===== src/rtl/adpll_pkg.sv =====
// Shared ADPLL types and constants: phase-detector FSM states and the phase-error width
// used by both the detector and the downstream loop filter.
package adpll_pkg;

  typedef enum logic [1:0] {
    IDLE     = 2'd0,
    REF_LEAD = 2'd1,
    FB_LEAD  = 2'd2
  } pd_state_t;

  localparam int PD_ERR_W = 8;

  // Largest positive value of a signed w-bit phase error.
  function automatic int err_max(input int w);
    return (2 ** (w - 1)) - 1;
  endfunction

  localparam int ERR_MAX = (2 ** (PD_ERR_W - 1)) - 1;

endpackage


===== src/rtl/adpll_phase_detector_if.sv =====
// Phase-detector signal bundle: async clock inputs in, loop-filter facing results out.
interface adpll_phase_detector_if
  import adpll_pkg::*;
#(
  parameter int ERR_W = PD_ERR_W
);
  logic             ref_in;
  logic             fb_in;
  logic             up;
  logic             dn;
  logic [ERR_W-1:0] phase_err;      // two's complement, +ve = ref led
  logic             phase_err_vld;
  logic             cycle_slip;
  logic             lock;

  modport master (
    output ref_in, fb_in,
    input  up, dn, phase_err, phase_err_vld, cycle_slip, lock
  );

  modport slave (
    input  ref_in, fb_in,
    output up, dn, phase_err, phase_err_vld, cycle_slip, lock
  );
endinterface


===== src/rtl/adpll_sync_edge.sv =====
// Multi-flop synchroniser for an asynchronous clock-like input, followed by a rising-edge
// detector producing a one-cycle pulse in the clk domain.
module adpll_sync_edge #(
  parameter int SYNC_STAGES = 2
) (
  input  logic clk,
  input  logic reset,
  input  logic i_async,
  output logic o_rise
);
  logic [SYNC_STAGES-1:0] r_sync;
  logic                   r_prev;

  // NOTE: sequential state uses non-blocking assignments so every flop samples the pre-edge value.
  always_ff @(posedge clk) begin
    if (reset) begin
      r_sync <= '0;
      r_prev <= 1'b0;
    end else begin
      r_sync <= {r_sync[SYNC_STAGES-2:0], i_async};
      r_prev <= r_sync[SYNC_STAGES-1];
    end
  end

  assign o_rise = r_sync[SYNC_STAGES-1] & ~r_prev;
endmodule


===== src/rtl/adpll_phase_detector.sv =====
// Counter-based phase-frequency detector for the ADPLL (ref vs divided feedback).
// Optional lock detector enabled by defining ADPLL_PD_LOCK_DET_EN.
module adpll_phase_detector
  import adpll_pkg::*;
#(
  parameter int ERR_W       = PD_ERR_W,
  parameter int SYNC_STAGES = 2,
  parameter int LOCK_TOL    = 2,
  parameter int LOCK_COUNT  = 8
) (
  input  logic                   clk,
  input  logic                   reset,
  adpll_phase_detector_if.slave  pd
);
  localparam logic [ERR_W-1:0] CNT_MAX = ERR_W'(err_max(ERR_W));
  localparam logic [ERR_W-1:0] CNT_ONE = ERR_W'(1);

  logic             w_ref_rise, w_fb_rise;
  pd_state_t        r_state, w_state_nxt;
  logic [ERR_W-1:0] r_cnt, w_cnt_nxt, w_cnt_inc;
  logic [ERR_W-1:0] r_phase_err, w_phase_err_nxt;
  logic             r_vld, w_vld_nxt;
  logic             r_slip, w_slip_nxt;
  logic             r_up, r_dn;

  adpll_sync_edge #(.SYNC_STAGES(SYNC_STAGES)) u_ref_sync (
    .clk(clk), .reset(reset), .i_async(pd.ref_in), .o_rise(w_ref_rise)
  );
  adpll_sync_edge #(.SYNC_STAGES(SYNC_STAGES)) u_fb_sync (
    .clk(clk), .reset(reset), .i_async(pd.fb_in), .o_rise(w_fb_rise)
  );

  assign w_cnt_inc = (r_cnt == CNT_MAX) ? r_cnt : r_cnt + CNT_ONE;

  // NOTE: every combinational output gets a default first so no path can infer a latch.
  always_comb begin
    w_state_nxt     = r_state;
    w_cnt_nxt       = r_cnt;
    w_phase_err_nxt = r_phase_err;
    w_vld_nxt       = 1'b0;
    w_slip_nxt      = 1'b0;
    unique case (r_state)
      IDLE: begin
        if (w_ref_rise && w_fb_rise) begin
          w_phase_err_nxt = '0;
          w_vld_nxt       = 1'b1;
        end else if (w_ref_rise) begin
          w_state_nxt = REF_LEAD;
          w_cnt_nxt   = CNT_ONE;
        end else if (w_fb_rise) begin
          w_state_nxt = FB_LEAD;
          w_cnt_nxt   = CNT_ONE;
        end
      end
      REF_LEAD: begin
        if (w_fb_rise) begin
          w_phase_err_nxt = r_cnt;
          w_vld_nxt       = 1'b1;
          // A fresh ref edge on the closing cycle re-opens immediately.
          w_state_nxt     = w_ref_rise ? REF_LEAD : IDLE;
          w_cnt_nxt       = w_ref_rise ? CNT_ONE : '0;
        end else begin
          w_cnt_nxt  = w_cnt_inc;
          w_slip_nxt = w_ref_rise;
        end
      end
      FB_LEAD: begin
        if (w_ref_rise) begin
          w_phase_err_nxt = -r_cnt;
          w_vld_nxt       = 1'b1;
          w_state_nxt     = w_fb_rise ? FB_LEAD : IDLE;
          w_cnt_nxt       = w_fb_rise ? CNT_ONE : '0;
        end else begin
          w_cnt_nxt  = w_cnt_inc;
          w_slip_nxt = w_fb_rise;
        end
      end
      default: w_state_nxt = IDLE;
    endcase
  end

  always_ff @(posedge clk) begin
    if (reset) begin
      r_state     <= IDLE;
      r_cnt       <= '0;
      r_phase_err <= '0;
      r_vld       <= 1'b0;
      r_slip      <= 1'b0;
      r_up        <= 1'b0;
      r_dn        <= 1'b0;
    end else begin
      r_state     <= w_state_nxt;
      r_cnt       <= w_cnt_nxt;
      r_phase_err <= w_phase_err_nxt;
      r_vld       <= w_vld_nxt;
      r_slip      <= w_slip_nxt;
      r_up        <= (w_state_nxt == REF_LEAD);
      r_dn        <= (w_state_nxt == FB_LEAD);
    end
  end

  assign pd.up            = r_up;
  assign pd.dn            = r_dn;
  assign pd.phase_err     = r_phase_err;
  assign pd.phase_err_vld = r_vld;
  assign pd.cycle_slip    = r_slip;

`ifdef ADPLL_PD_LOCK_DET_EN
  localparam int LC_W = $clog2(LOCK_COUNT + 1);

  logic [LC_W-1:0]  r_lock_cnt;
  logic [ERR_W-1:0] w_err_mag;

  assign w_err_mag = r_phase_err[ERR_W-1] ? -r_phase_err : r_phase_err;

  always_ff @(posedge clk) begin
    if (reset) begin
      r_lock_cnt <= '0;
    end else if (r_slip || (r_vld && (w_err_mag > ERR_W'(LOCK_TOL)))) begin
      r_lock_cnt <= '0;
    end else if (r_vld && (r_lock_cnt != LC_W'(LOCK_COUNT))) begin
      r_lock_cnt <= r_lock_cnt + LC_W'(1);
    end
  end

  assign pd.lock = (r_lock_cnt == LC_W'(LOCK_COUNT));
`else
  assign pd.lock = 1'b0;
`endif
endmodule

===== src/flat_wrapper.sv =====
// flat-port wrapper written by rule: the top's interface ports become plain ports
module adpll_phase_detector_flat import adpll_pkg::*;
#(
  parameter int ERR_W       = PD_ERR_W,
  parameter int SYNC_STAGES = 2,
  parameter int LOCK_TOL    = 2,
  parameter int LOCK_COUNT  = 8
)
  (clk, reset, pd_ref_in, pd_fb_in, pd_up, pd_dn, pd_phase_err, pd_phase_err_vld, pd_cycle_slip, pd_lock);
  adpll_phase_detector_if #(.ERR_W(ERR_W)) pd_i ();
  input  logic clk;
  input  logic reset;
  input wire logic [$bits(pd_i.ref_in)-1:0] pd_ref_in;
  input wire logic [$bits(pd_i.fb_in)-1:0] pd_fb_in;
  output wire logic [$bits(pd_i.up)-1:0] pd_up;
  output wire logic [$bits(pd_i.dn)-1:0] pd_dn;
  output wire logic [$bits(pd_i.phase_err)-1:0] pd_phase_err;
  output wire logic [$bits(pd_i.phase_err_vld)-1:0] pd_phase_err_vld;
  output wire logic [$bits(pd_i.cycle_slip)-1:0] pd_cycle_slip;
  output wire logic [$bits(pd_i.lock)-1:0] pd_lock;
  assign pd_i.ref_in = pd_ref_in;
  assign pd_i.fb_in = pd_fb_in;
  assign pd_up = pd_i.up;
  assign pd_dn = pd_i.dn;
  assign pd_phase_err = pd_i.phase_err;
  assign pd_phase_err_vld = pd_i.phase_err_vld;
  assign pd_cycle_slip = pd_i.cycle_slip;
  assign pd_lock = pd_i.lock;
  adpll_phase_detector #(.ERR_W(ERR_W), .SYNC_STAGES(SYNC_STAGES), .LOCK_TOL(LOCK_TOL), .LOCK_COUNT(LOCK_COUNT)) u_core (.clk(clk), .reset(reset), .pd(pd_i));
endmodule

===== config.mk =====
export PLATFORM = asap7
export DESIGN_NAME = adpll_phase_detector_flat
export DESIGN_NICKNAME = d
export VERILOG_FILES = /design/src/rtl/adpll_pkg.sv /design/src/rtl/adpll_phase_detector_if.sv /design/src/rtl/adpll_sync_edge.sv /design/src/rtl/adpll_phase_detector.sv /design/src/flat_wrapper.sv
export SDC_FILE = /design/constraint.sdc
export NUM_CORES = 1
export LEC_CHECK = 0
export BUFFER_PORTS_ARGS = -buffer_cell BUFx2_ASAP7_75t_R
export CAP_MARGIN = 20
export CORE_UTILIZATION = 59
export CORNER = BC
export DETAILED_ROUTE_END_ITERATION = 6
export PLACE_DENSITY = 0.82
export REMOVE_ABC_BUFFERS = 1
export SLEW_MARGIN = 20
export SYNTH_ARGS = -nofsm -noshare
export SYNTH_HDL_FRONTEND = slang
export SYNTH_SLANG_ARGS = --single-unit

===== constraint.sdc =====
# times in ps, capacitances in fF
create_clock -name clk -period 234 [get_ports clk]
set_input_delay 35.1 -clock clk [delete_from_list [all_inputs] [get_ports clk]]
set_output_delay 35.1 -clock clk [all_outputs]
set_load 1 [all_outputs]

===== asap7_excerpts/config.mk =====
# Some lines of asap7/config.mk
# A value set with ?= is a default, which the design's own settings replace.
export DONT_USE_CELLS          = *x1p*_ASAP7* *xp*_ASAP7*
export DONT_USE_CELLS          += SDF* ICG*
export IO_PLACER_H             ?= M4
export IO_PLACER_V             ?= M5
export MIN_ROUTING_LAYER       ?= M2
export MIN_CLK_ROUTING_LAYER   ?= M4
export MAX_ROUTING_LAYER       ?= M7

===== asap7_excerpts/tech.lef =====
# Some lines of asap7/lef/asap7_tech_1x_201209.lef
LAYER M2
  TYPE ROUTING ;
  DIRECTION HORIZONTAL ;
  WIDTH 0.018 ;
  PITCH 0.045 0.036 ;
END M2
LAYER M3
  TYPE ROUTING ;
  DIRECTION VERTICAL ;
  PITCH 0.036 ;
  WIDTH 0.018 ;
END M3
LAYER M4
  TYPE ROUTING ;
  DIRECTION HORIZONTAL ;
  PITCH 0.048 ;
  WIDTH 0.024 ;
END M4
LAYER M5
  TYPE ROUTING ;
  DIRECTION VERTICAL ;
  PITCH 0.048 ;
  WIDTH 0.024 ;
END M5
LAYER M6
  TYPE ROUTING ;
  DIRECTION HORIZONTAL ;
  PITCH 0.064 ;
  WIDTH 0.032 ;
END M6
LAYER M7
  TYPE ROUTING ;
  DIRECTION VERTICAL ;
  PITCH 0.064 ;
  WIDTH 0.032 ;
  TYPE ROUTING ;
  DIRECTION VERTICAL ;
END M7
# Some lines of asap7/lef/asap7sc7p5t_28_R_1x_220121a.lef
SITE asap7sc7p5t
  CLASS CORE ;
  SIZE 0.054 BY 0.270 ;
END asap7sc7p5t

===== asap7_excerpts/setRC.tcl =====
# Some lines of asap7/setRC.tcl
# Resistance in kohm and capacitance in fF, per um of wire. Final timing uses extracted values instead.
set_layer_rc -layer M2 -resistance 4.62311E-02 -capacitance 1.84542E-01
set_layer_rc -layer M3 -resistance 3.63251E-02 -capacitance 1.53955E-01
set_layer_rc -layer M4 -resistance 2.03083E-02 -capacitance 1.89434E-01
set_layer_rc -layer M5 -resistance 1.93005E-02 -capacitance 1.71593E-01
set_layer_rc -layer M6 -resistance 1.18619E-02 -capacitance 1.76146E-01
set_layer_rc -layer M7 -resistance 1.25311E-02 -capacitance 1.47030E-01
set_wire_rc -signal -resistance 3.23151E-02 -capacitance 1.73323E-01
set_wire_rc -clock -resistance 5.13971E-02 -capacitance 1.44549E-01

===== asap7_excerpts/cells.lib =====
/* Parts of the Liberty data used for synthesis and timing (excerpt, values as in the source).
   Cells: for some kinds of gate, the type with the most instances after synthesis. Some cells of
   the worst setup path after synthesis are included. Delay tables are given for some arcs of that
   path. Further tables are examples, with their first few index points only. Units and nominal
   conditions, the same in each file, are given once. Everything else is left out. */
/* asap7/lib/NLDM/asap7sc7p5t_AO_RVT_FF_nldm_211120.lib.gz */
library (asap7sc7p5t_AO_RVT_FF_nldm_211120) {
  delay_model : table_lookup;
  capacitive_load_unit (1,ff);
  leakage_power_unit : "1pW";
  time_unit : "1ps";
  voltage_unit : "1V";
  input_threshold_pct_fall : 50;
  input_threshold_pct_rise : 50;
  nom_temperature : 0;
  nom_voltage : 0.77;
  output_threshold_pct_fall : 50;
  output_threshold_pct_rise : 50;
  slew_lower_threshold_pct_fall : 10;
  slew_lower_threshold_pct_rise : 10;
  slew_upper_threshold_pct_fall : 90;
  slew_upper_threshold_pct_rise : 90;
  operating_conditions (PVT_0P77V_0C) {
    process : 1;
    temperature : 0;
    voltage : 0.77;
  }
  cell (AO21x1_ASAP7_75t_R) {
    area : 0.08748;
    leakage_power () {
      value : 82.0151;
    }
    pin (Y) {
      direction : output;
      function : "(A1 * A2) + (B)";
    }
    pin (A1) {
      direction : input;
      capacitance : 0.620008;
      rise_capacitance : 0.620008;
      fall_capacitance : 0.611597;
    }
    pin (A2) {
      direction : input;
      capacitance : 0.634173;
      rise_capacitance : 0.634173;
      fall_capacitance : 0.634001;
    }
    pin (B) {
      direction : input;
      capacitance : 0.634463;
      rise_capacitance : 0.626818;
      fall_capacitance : 0.634463;
    }
  }
}
/* asap7/lib/NLDM/asap7sc7p5t_INVBUF_RVT_FF_nldm_220122.lib.gz */
library (asap7sc7p5t_INVBUF_RVT_FF_nldm_211120) {
  lu_table_template (delay_template_7x7_x1) {
    variable_1 : input_net_transition;
    variable_2 : total_output_net_capacitance;
  }
  cell (BUFx6f_ASAP7_75t_R) {
    area : 0.1458;
    pin (Y) {
      direction : output;
      function : "A";
      timing () {
        related_pin : "A";
        timing_sense : positive_unate;
        timing_type : combinational;
        cell_fall (delay_template_7x7_x1) {
          index_1 ("5, 10, 20, 40, 80, 160, 320");
          index_2 ("2.88, 5.76, 11.52, 23.04, 46.08, 92.16, 184.32");
          values ( \
            "11.6621, 13.293, 16.0337, 20.8956, 30.1405, 48.369, 84.7359", \
            "13.3651, 14.9841, 17.745, 22.5971, 31.841, 50.0699, 86.4332", \
            "16.4406, 18.0847, 20.795, 25.6444, 34.9128, 53.1437, 89.5148", \
            "20.8547, 22.59, 25.426, 30.38, 39.6808, 57.9089, 94.2168", \
            "27.0463, 28.9333, 31.9833, 37.1106, 46.4456, 64.7215, 101.006", \
            "35.7222, 37.8226, 41.1084, 46.4533, 55.8543, 74.0139, 110.301", \
            "48.2373, 50.5824, 54.2681, 60.1279, 69.7688, 87.9994, 124.265" \
          );
        }
      }
    }
    pin (A) {
      direction : input;
      capacitance : 1.33316;
      rise_capacitance : 1.33316;
      fall_capacitance : 1.32962;
    }
  }
  cell (INVx1_ASAP7_75t_R) {
    area : 0.04374;
    leakage_power () {
      value : 32.6162;
    }
    pin (Y) {
      direction : output;
      function : "!A";
    }
    pin (A) {
      direction : input;
      capacitance : 0.683716;
      rise_capacitance : 0.683678;
      fall_capacitance : 0.683716;
    }
  }
}
/* asap7/lib/NLDM/asap7sc7p5t_OA_RVT_FF_nldm_211120.lib.gz */
library (asap7sc7p5t_OA_RVT_FF_nldm_211120) {
  cell (OA21x2_ASAP7_75t_R) {
    area : 0.10206;
    leakage_power () {
      value : 118.393;
    }
    pin (Y) {
      direction : output;
      function : "(A1 * B) + (A2 * B)";
    }
    pin (A1) {
      direction : input;
      capacitance : 0.618357;
      rise_capacitance : 0.61012;
      fall_capacitance : 0.618357;
    }
    pin (A2) {
      direction : input;
      capacitance : 0.64849;
      rise_capacitance : 0.64849;
      fall_capacitance : 0.648421;
    }
    pin (B) {
      direction : input;
      capacitance : 0.636321;
      rise_capacitance : 0.636321;
      fall_capacitance : 0.629252;
    }
  }
}
/* asap7/lib/NLDM/asap7sc7p5t_SIMPLE_RVT_FF_nldm_211120.lib.gz */
library (asap7sc7p5t_SIMPLE_RVT_FF_nldm_250407) {
  lu_table_template (delay_template_7x7) {
    variable_1 : input_net_transition;
    variable_2 : total_output_net_capacitance;
  }
  cell (NOR2x1_ASAP7_75t_R) {
    area : 0.08748;
    cell_leakage_power : 45.8729;
    leakage_power () {
      value : 45.8729;
    }
    pin (Y) {
      direction : output;
      function : "(!A * !B)";
    }
    pin (A) {
      direction : input;
      capacitance : 1.08944;
      rise_capacitance : 1.05275;
      fall_capacitance : 1.08944;
    }
    pin (B) {
      direction : input;
      capacitance : 1.10419;
      rise_capacitance : 1.10419;
      fall_capacitance : 1.10223;
    }
  }
  cell (OR4x2_ASAP7_75t_R) {
    area : 0.11664;
    pin (Y) {
      direction : output;
      function : "(A) + (B) + (C) + (D)";
      timing () {
        related_pin : "D";
        timing_sense : positive_unate;
        timing_type : combinational;
        cell_fall (delay_template_7x7) {
          index_1 ("5, 10, 20, 40, 80, 160, 320");
          index_2 ("1.44, 2.88, 5.76, 11.52, 23.04, 46.08, 92.16");
          values ( \
            "31.6042, 34.883, 40.1276, 48.715, 63.5289, 91.0191, 144.699", \
            "32.4115, 35.6892, 40.9294, 49.5161, 64.3388, 91.8198, 145.517", \
            "33.878, 37.1541, 42.398, 50.9912, 65.8296, 93.2851, 147.001", \
            "36.5125, 39.7872, 45.0362, 53.6431, 68.4778, 95.9595, 149.639", \
            "40.348, 43.728, 49.1391, 57.9138, 72.9152, 100.441, 154.157", \
            "46.912, 50.4229, 55.989, 64.9699, 80.2001, 108.002, 161.838", \
            "59.0881, 62.8772, 68.7907, 78.2543, 93.878, 121.819, 175.719" \
          );
        }
      }
    }
    pin (A) {
      direction : input;
      capacitance : 0.656953;
      rise_capacitance : 0.656953;
      fall_capacitance : 0.655805;
    }
    pin (B) {
      direction : input;
      capacitance : 0.61397;
      rise_capacitance : 0.602273;
      fall_capacitance : 0.61397;
    }
    pin (C) {
      direction : input;
      capacitance : 0.611683;
      rise_capacitance : 0.599487;
      fall_capacitance : 0.611683;
    }
    pin (D) {
      direction : input;
      capacitance : 0.629715;
      rise_capacitance : 0.616013;
      fall_capacitance : 0.629715;
    }
  }
}
/* asap7/lib/NLDM/asap7sc7p5t_SEQ_RVT_FF_nldm_220123.lib */
library (asap7sc7p5t_SEQ_RVT_FF_nldm_220123) {
  lu_table_template (delay_template_7x7) {
    variable_1 : input_net_transition;
    variable_2 : total_output_net_capacitance;
  }
  power_lut_template (passive_power_template_7x1) {
    variable_1 : input_transition_time;
  }
  cell (DFFHQNx1_ASAP7_75t_R) {
    area : 0.2916;
    leakage_power () {
      value : 150.698;
    }
    pin (QN) {
      direction : output;
      function : "IQN";
      timing () {
        related_pin : "CLK";
        timing_sense : non_unate;
        timing_type : rising_edge;
        cell_fall (delay_template_7x7) {
          index_1 ("5, 10, 20, 40, 80, 160, 320");
          index_2 ("0.72, 1.44, 2.88, 5.76, 11.52, 23.04, 46.08");
          values ( \
            "32.221, 35.789, 41.5655, 50.4255, 65.2031, 92.4605, 145.878", \
            "33.746, 37.3171, 43.095, 51.954, 66.7169, 93.9906, 147.409", \
            "36.461, 40.0331, 45.8049, 54.6668, 69.46, 96.7046, 150.123", \
            "40.3932, 43.9543, 49.7248, 58.5865, 73.3693, 100.627, 154.045", \
            "45.564, 49.1282, 54.8955, 63.7651, 78.5317, 105.809, 159.231", \
            "52.3004, 55.8437, 61.6145, 70.4879, 85.2735, 112.537, 165.966", \
            "60.604, 64.1543, 69.9242, 78.7897, 93.5819, 120.861, 174.31" \
          );
        }
      }
    }
    pin (CLK) {
      direction : input;
      capacitance : 0.52201;
      rise_capacitance : 0.517449;
      fall_capacitance : 0.52201;
      internal_power () {
        when : "(!D * !QN)";
        fall_power (passive_power_template_7x1) {
          index_1 ("5, 10");
          values ( \
            "0.729938, 0.724046" \
          );
        }
      }
    }
    pin (D) {
      direction : input;
      capacitance : 0.62135;
      rise_capacitance : 0.62135;
      fall_capacitance : 0.619256;
    }
    ff (IQN,IQNN) {
      clocked_on : "CLK";
      next_state : "!D";
    }
  }
}

# == Word-level counts from Yosys, hierarchy flattened ==
# Cells that the tools add are included.
# Widths: inputs -> output; s select.
# totals
regBits,28
in_bits,4
output_inout_bits,13
word_cells,60
# op_classes
addsub,2
n_eq_ne,10
mux,28
bitwise,4
n_reduce_logical,5
# ops
operator,count
$mux 8,9
$pmux 8 s3,2
$mux 2,6
$add 8x1->8 const B,1
$eq 8x7->1 const B,1
$mux 1,8
$neg 8->8,1
$ne 2x1->1 const B,3
$pmux 2 s3,1
$eq 2x1->1 const B,2
$eq 2x2->1 const B,2
$reduce_and 4->1,1
$ne 3x1->1 const B,1
$pmux 1 s3,1
$reduce_and 3->1,1
$reduce_bool 3->1,1
$and 1x1->1,2
$logic_not 2->1,1
$ne 2x2->1 const B,1
$not 1->1,2
$pmux 1 s2,1
$logic_and 1x1->1,1

# == Depth between registers and ports, before layout ==
# logic_depth
depth_word,7
ltp_mapped,5

# == Hierarchy ==
# A second synthesis with hierarchy kept.
# unflattened
hier_cells,159
hier_area_um2,20.325
# by_module_without_submodules
module,n_inst,cells_per_inst,area_each_um2,seq_area_each_um2
adpll_phase_detector,1,141,17.438,5.832
adpll_sync_edge,2,9,1.443,0.875

# == Worst setup path after synthesis ==
# OpenSTA, ideal clock, no wires.
# synth_timing
path_kind,reg2reg
start,register u_core.r_cnt[2]
end,register u_core.r_cnt[0]
setup_time_ps,14.3
arrival_time_ps,161.1
required_time_ps,219.7
setup_slack_ps,58.6
path_stages_with_launch,6
n_path_buf,1
period_less_slack_ps,175.4
path_cell_list,DFFHQNx1 BUFx6f OR4x2 OR4x2 AO22x2 AOI221x1
# synth_via
elab_chain_cells,4
# synth_lines
item,line,source
start: declaration,adpll_phase_detector.sv:20,"logic [ERR_W-1:0] r_cnt, w_cnt_nxt, w_cnt_inc;"
start signal: assignment,adpll_phase_detector.sv:93,r_cnt <= w_cnt_nxt;
$eq 8x7->1 (*),adpll_phase_detector.sv:33,assign w_cnt_inc = (r_cnt == CNT_MAX) ? r_cnt : r_cnt + CNT_ONE;
$mux 8 (*),adpll_phase_detector.sv:33,
$mux 8 (on tied branches),"adpll_phase_detector.sv:68, adpll_phase_detector.sv:56",
$pmux 8 s3 (*),adpll_phase_detector.sv:42,unique case (r_state)
# Every way passes the cells marked *; elsewhere a longest branch is shown, timed or not.
# A chain may end at the register's enable or synchronous reset.

# == Worst setup path in the final report ==
# layout_timing
start,register u_core.r_up (netlist: u_core.pd.up)
end,output port pd_up
# layout_lines
item,line,source
start: declaration,adpll_phase_detector.sv:24,"logic r_up, r_dn;"
start signal: assignment,adpll_phase_detector.sv:97,r_up <= (w_state_nxt == REF_LEAD);
end: declaration,flat_wrapper.sv:15,output wire logic [$bits(pd_i.up)-1:0] pd_up;
# No word-level cell between the ends.

# == The excerpt's cells in the synthesized netlist ==
# synth_cell_usage
lib_cell,count,area_um2
DFFHQNx1,26,7.582
INVx1,22,0.962
AO21x1,10,0.875
NOR2x1,10,0.875
OA21x2,8,0.816
BUFx6f,2,0.292
OR4x2,2,0.233
other types (32),96,12.568
all cells,176,24.203

# == Cell delays on the worst setup path before layout ==
# OpenSTA, ideal clock, no wires.
# synth_path_start
path_kind,reg2reg
launch_clk_at_ps,0.0
# synth_path_arcs
lib_cell,pins,edge_in_out,input_transition_ps,fanout,load_fF,arc_delay_ps
DFFHQNx1,CLK -> QN,rise -> fall,0.0,1,1.33,33.7
BUFx6f,A -> Y,fall -> fall,16.7,8,7.55,17.9
OR4x2,C -> Y,fall -> fall,10.0,7,5.44,40.0
OR4x2,D -> Y,fall -> fall,22.6,3,3.10,37.9
AO22x2,B1 -> Y,fall -> fall,16.7,1,0.94,21.5
AOI221x1,B2 -> Y,fall -> rise,7.2,1,0.62,10.1
# synth_path_end
arrival_time_ps,161.1
required_time_ps,219.7
setup_slack_ps,58.6

==> metrics.csv <==
stage;metric;value;unit
yosys;ys.flop_type;DFFHQNx1;
timing;slew_viol_final;0;
route;first_iter_violations;28;
timing;rsz0062_at_grt;no;
cts;cts_tree;done;
yosys;yosysMostFrequentCell;DFFHQNx1;
floorplanning;dieWidth;8.40;um
critical_path;cp.required;199;ps
yosys;synth_area;24.2;sq um
cts;clk_latency;38;ps
global_route;grt_overflow;0;
yosys;ys_ff_latch;26;
critical_path;worst_setup_path_end_kind;output port;
yosys;synthDistinctLibCells;39;
floorplanning;io_pins;17;
yosys;async_flop_share;0;%
global_route;track_usage;7.50;%
place;place_area;25.9;sq um
yosys;synth_area_per_cell;0.138;sq um
place;port_buffers;15;
timing;finalSetupTns;0;ps
global_route;grt_pass1_vias;1523;
layout;antenna_cells;0;
yosys;yosysTopAreaCell;DFFHQNx1;
power_and_ir_drop;leakagePower;15.8;nW
floorplanning;die-area;70.6;sq um
route;drt-m2-wl;139;um
timing;skew;3.80;ps
timing;max_clock_freq;4800;MHz
timing;period_share;89.0;%
route;dr.pass1.iters;2;
critical_path;critPathSlowestCell;DFFHQNx1;
floorplanning;floorplan.initialDensity;61.2;%
place;gp_congestion;0.500;
critical_path;worst_setup_path_start_kind;flip-flop;
hold_path;hp-class;in2reg;
cts;path_clk_slew;32;ps
timing;finalHoldViolCount;0;
cts;hold_buffers;0;
route;m3WireLength;224;um
global_route;grt_max_degree;17;
route;route.detailed.drc;0;
cts;clkSinkCount;26;
cts;root_buffer;BUFx2;
route;routed_wirelength;413;um
layout;finish.utilization;66.2;%
power_and_ir_drop;ir_drop;4.12;mV
cts;postCtsSetupRepairBufs;0;
route;via_count;1631;
floorplanning;fp.dieH;8.40;um
timing;relSlewSlack;73.2;%
yosys;ys_seq_area_share;31.3;%
yosys;synth_common_cells;DFFHQNx1, INVx1, AO21x1, NOR2x1, OA21x2;
global_route;grt_pass1_wl;669;um
layout;drive_gt1_share;42.6;%
job;cap_violations;0;
yosys;synth_cells;176;
critical_path;cpPeakStageDelay;74;ps
layout;fin_area;26.2;sq um
run_status;status;completed;
cts;clock_path_buffers;2;
place;hpwl;321;um
yosys;yosys.area.top_type_share;31.3;%
route;m4_wirelength;41;um
route;viasPerCell;6.97;
cts;cts_resized;0;
critical_path;arrival;173;ps
critical_path;crit_chain;INVx2 -> BUFx2;
floorplanning;rows;23;
cts;cts_buffers;3;
critical_path;cp_max_fo;13;
power_and_ir_drop;power.density;12200;nW/um^2
cts;cts.htree.levels;1;
layout;synthToLayoutAreaGrowth;8.19;%
timing;worstMarginPinSlew;85.8;ps
timing;fin_crit;208;ps
yosys;synth_area_leaders;DFFHQNx1, OA31x2, AOI221x1, INVx1, AO211x2;
layout;nNetsFinal;193;
route;routedWlPerCell;1.76;um
timing;setup_viol;0;
yosys;ys_warn_count;1;
route;ant_nets;0;
floorplanning;core;39.6;sq um
critical_path;worstSetupPathType;reg2out;
final timing paths:
path	startpoint	endpoint	slack (ps)	cells after the start
max reg2reg	u_core.pd.up	u_core.r_cnt[4]	34	4
min reg2reg	u_core.u_ref_sync.r_sync[0]	u_core.u_ref_sync.r_sync[1]	35	1
min	pd_fb_in	u_core.u_fb_sync.r_sync[0]	6	2
max	u_core.pd.up	pd_up	26	2
placed cells by master, fill, tap and decap left out, drive strengths merged:
cell type | netlist | final
OR2 | 7 | 7
AND3 | 6 | 6
XOR2 | 2 | 2
OR3 | 6 | 6
AO21 | 10 | 10
BUF | 10 | 22
NAND2 | 2 | 2
AO31 | 4 | 4
AND4 | 5 | 5
OAI21 | 3 | 3
OA21 | 8 | 8
AOI221 | 5 | 5
AOI21 | 1 | 1
AO22 | 3 | 3
OA211 | 7 | 7
OA221 | 1 | 1
AO32 | 5 | 5
AOI211 | 2 | 2
AOI22 | 2 | 2
TIELO | 1 | 1
NOR3 | 1 | 1
AND2 | 6 | 6
NOR2 | 11 | 11
DFFHQN | 26 | 26
OA31 | 6 | 6
INV | 26 | 26
OR4 | 3 | 3
AO211 | 4 | 4
XNOR2 | 3 | 3
power by group:
group,switching [mW],internal (mW)
clock,0.0502,0.0279
sequential,0.00653,0.172
combinational,0.0346,0.0296
through the flow:
stage	cells	power (mW)	setup slack, ps	hold WS [ps]
4_1_cts	234	0.323	28.1	5.71
2_1_floorplan	166	0.236	50.7	30.3
6_report	234	0.321	25.7	6.38
5_1_grt	234	0.328	22.1	4.53
3_3_place_gp	230	0.247	49.2	33.5
3_5_place_dp	230	0.249	44.4	33.5
layer usage:
layer | share of wire, % | track usage [%]
M2 | 34 | 15.0
M3 | 54 | 17.0
M4 | 9.9 | 2.70
M5 | 1.9 | 1.39
M6 | 0 | 0
M7 | 0 | 0
critical path: cells and delay by family (launching register included):
family / cells / cell delay, ps
buf+inv: 2 / 58
flops: 1 / 74
state kept, by name, summed over array words and instances, names as in the netlist:
signal	flops
u_core.pd.up	1
u_core.r_cnt	8
u_core.pd.phase_err_vld	1
u_core.u_ref_sync.r_prev	1
u_core.u_ref_sync.r_sync	2
u_core.u_fb_sync.r_sync	2
u_core.r_state	1
u_core.pd.cycle_slip	1
u_core.pd.phase_err	8
u_core.u_fb_sync.r_prev	1
kinds of logic after synthesis:
kind of cell           count (synthesis)  synth area share [%]
other                                  1                 0.181
AO/OA/AOI/OAI                         61                  37.3
AND/OR/NAND/NOR                       47                  18.5
XOR/XNOR                               5                  3.31
flip-flops                            26                  31.3
buffers and inverters                 36                  9.34
area by class of cell:
type                       count  area [sq um]
inverter                      26          1.21
tap                           46          1.34
timing repair buffer          18          1.36
sequential                    26          7.58
tie                            1        0.0437
clock buffer                   4         0.335
multi-input combinational    113          14.3
fill                         204          13.4
Note: power is estimated with default switching activity, not from simulation.
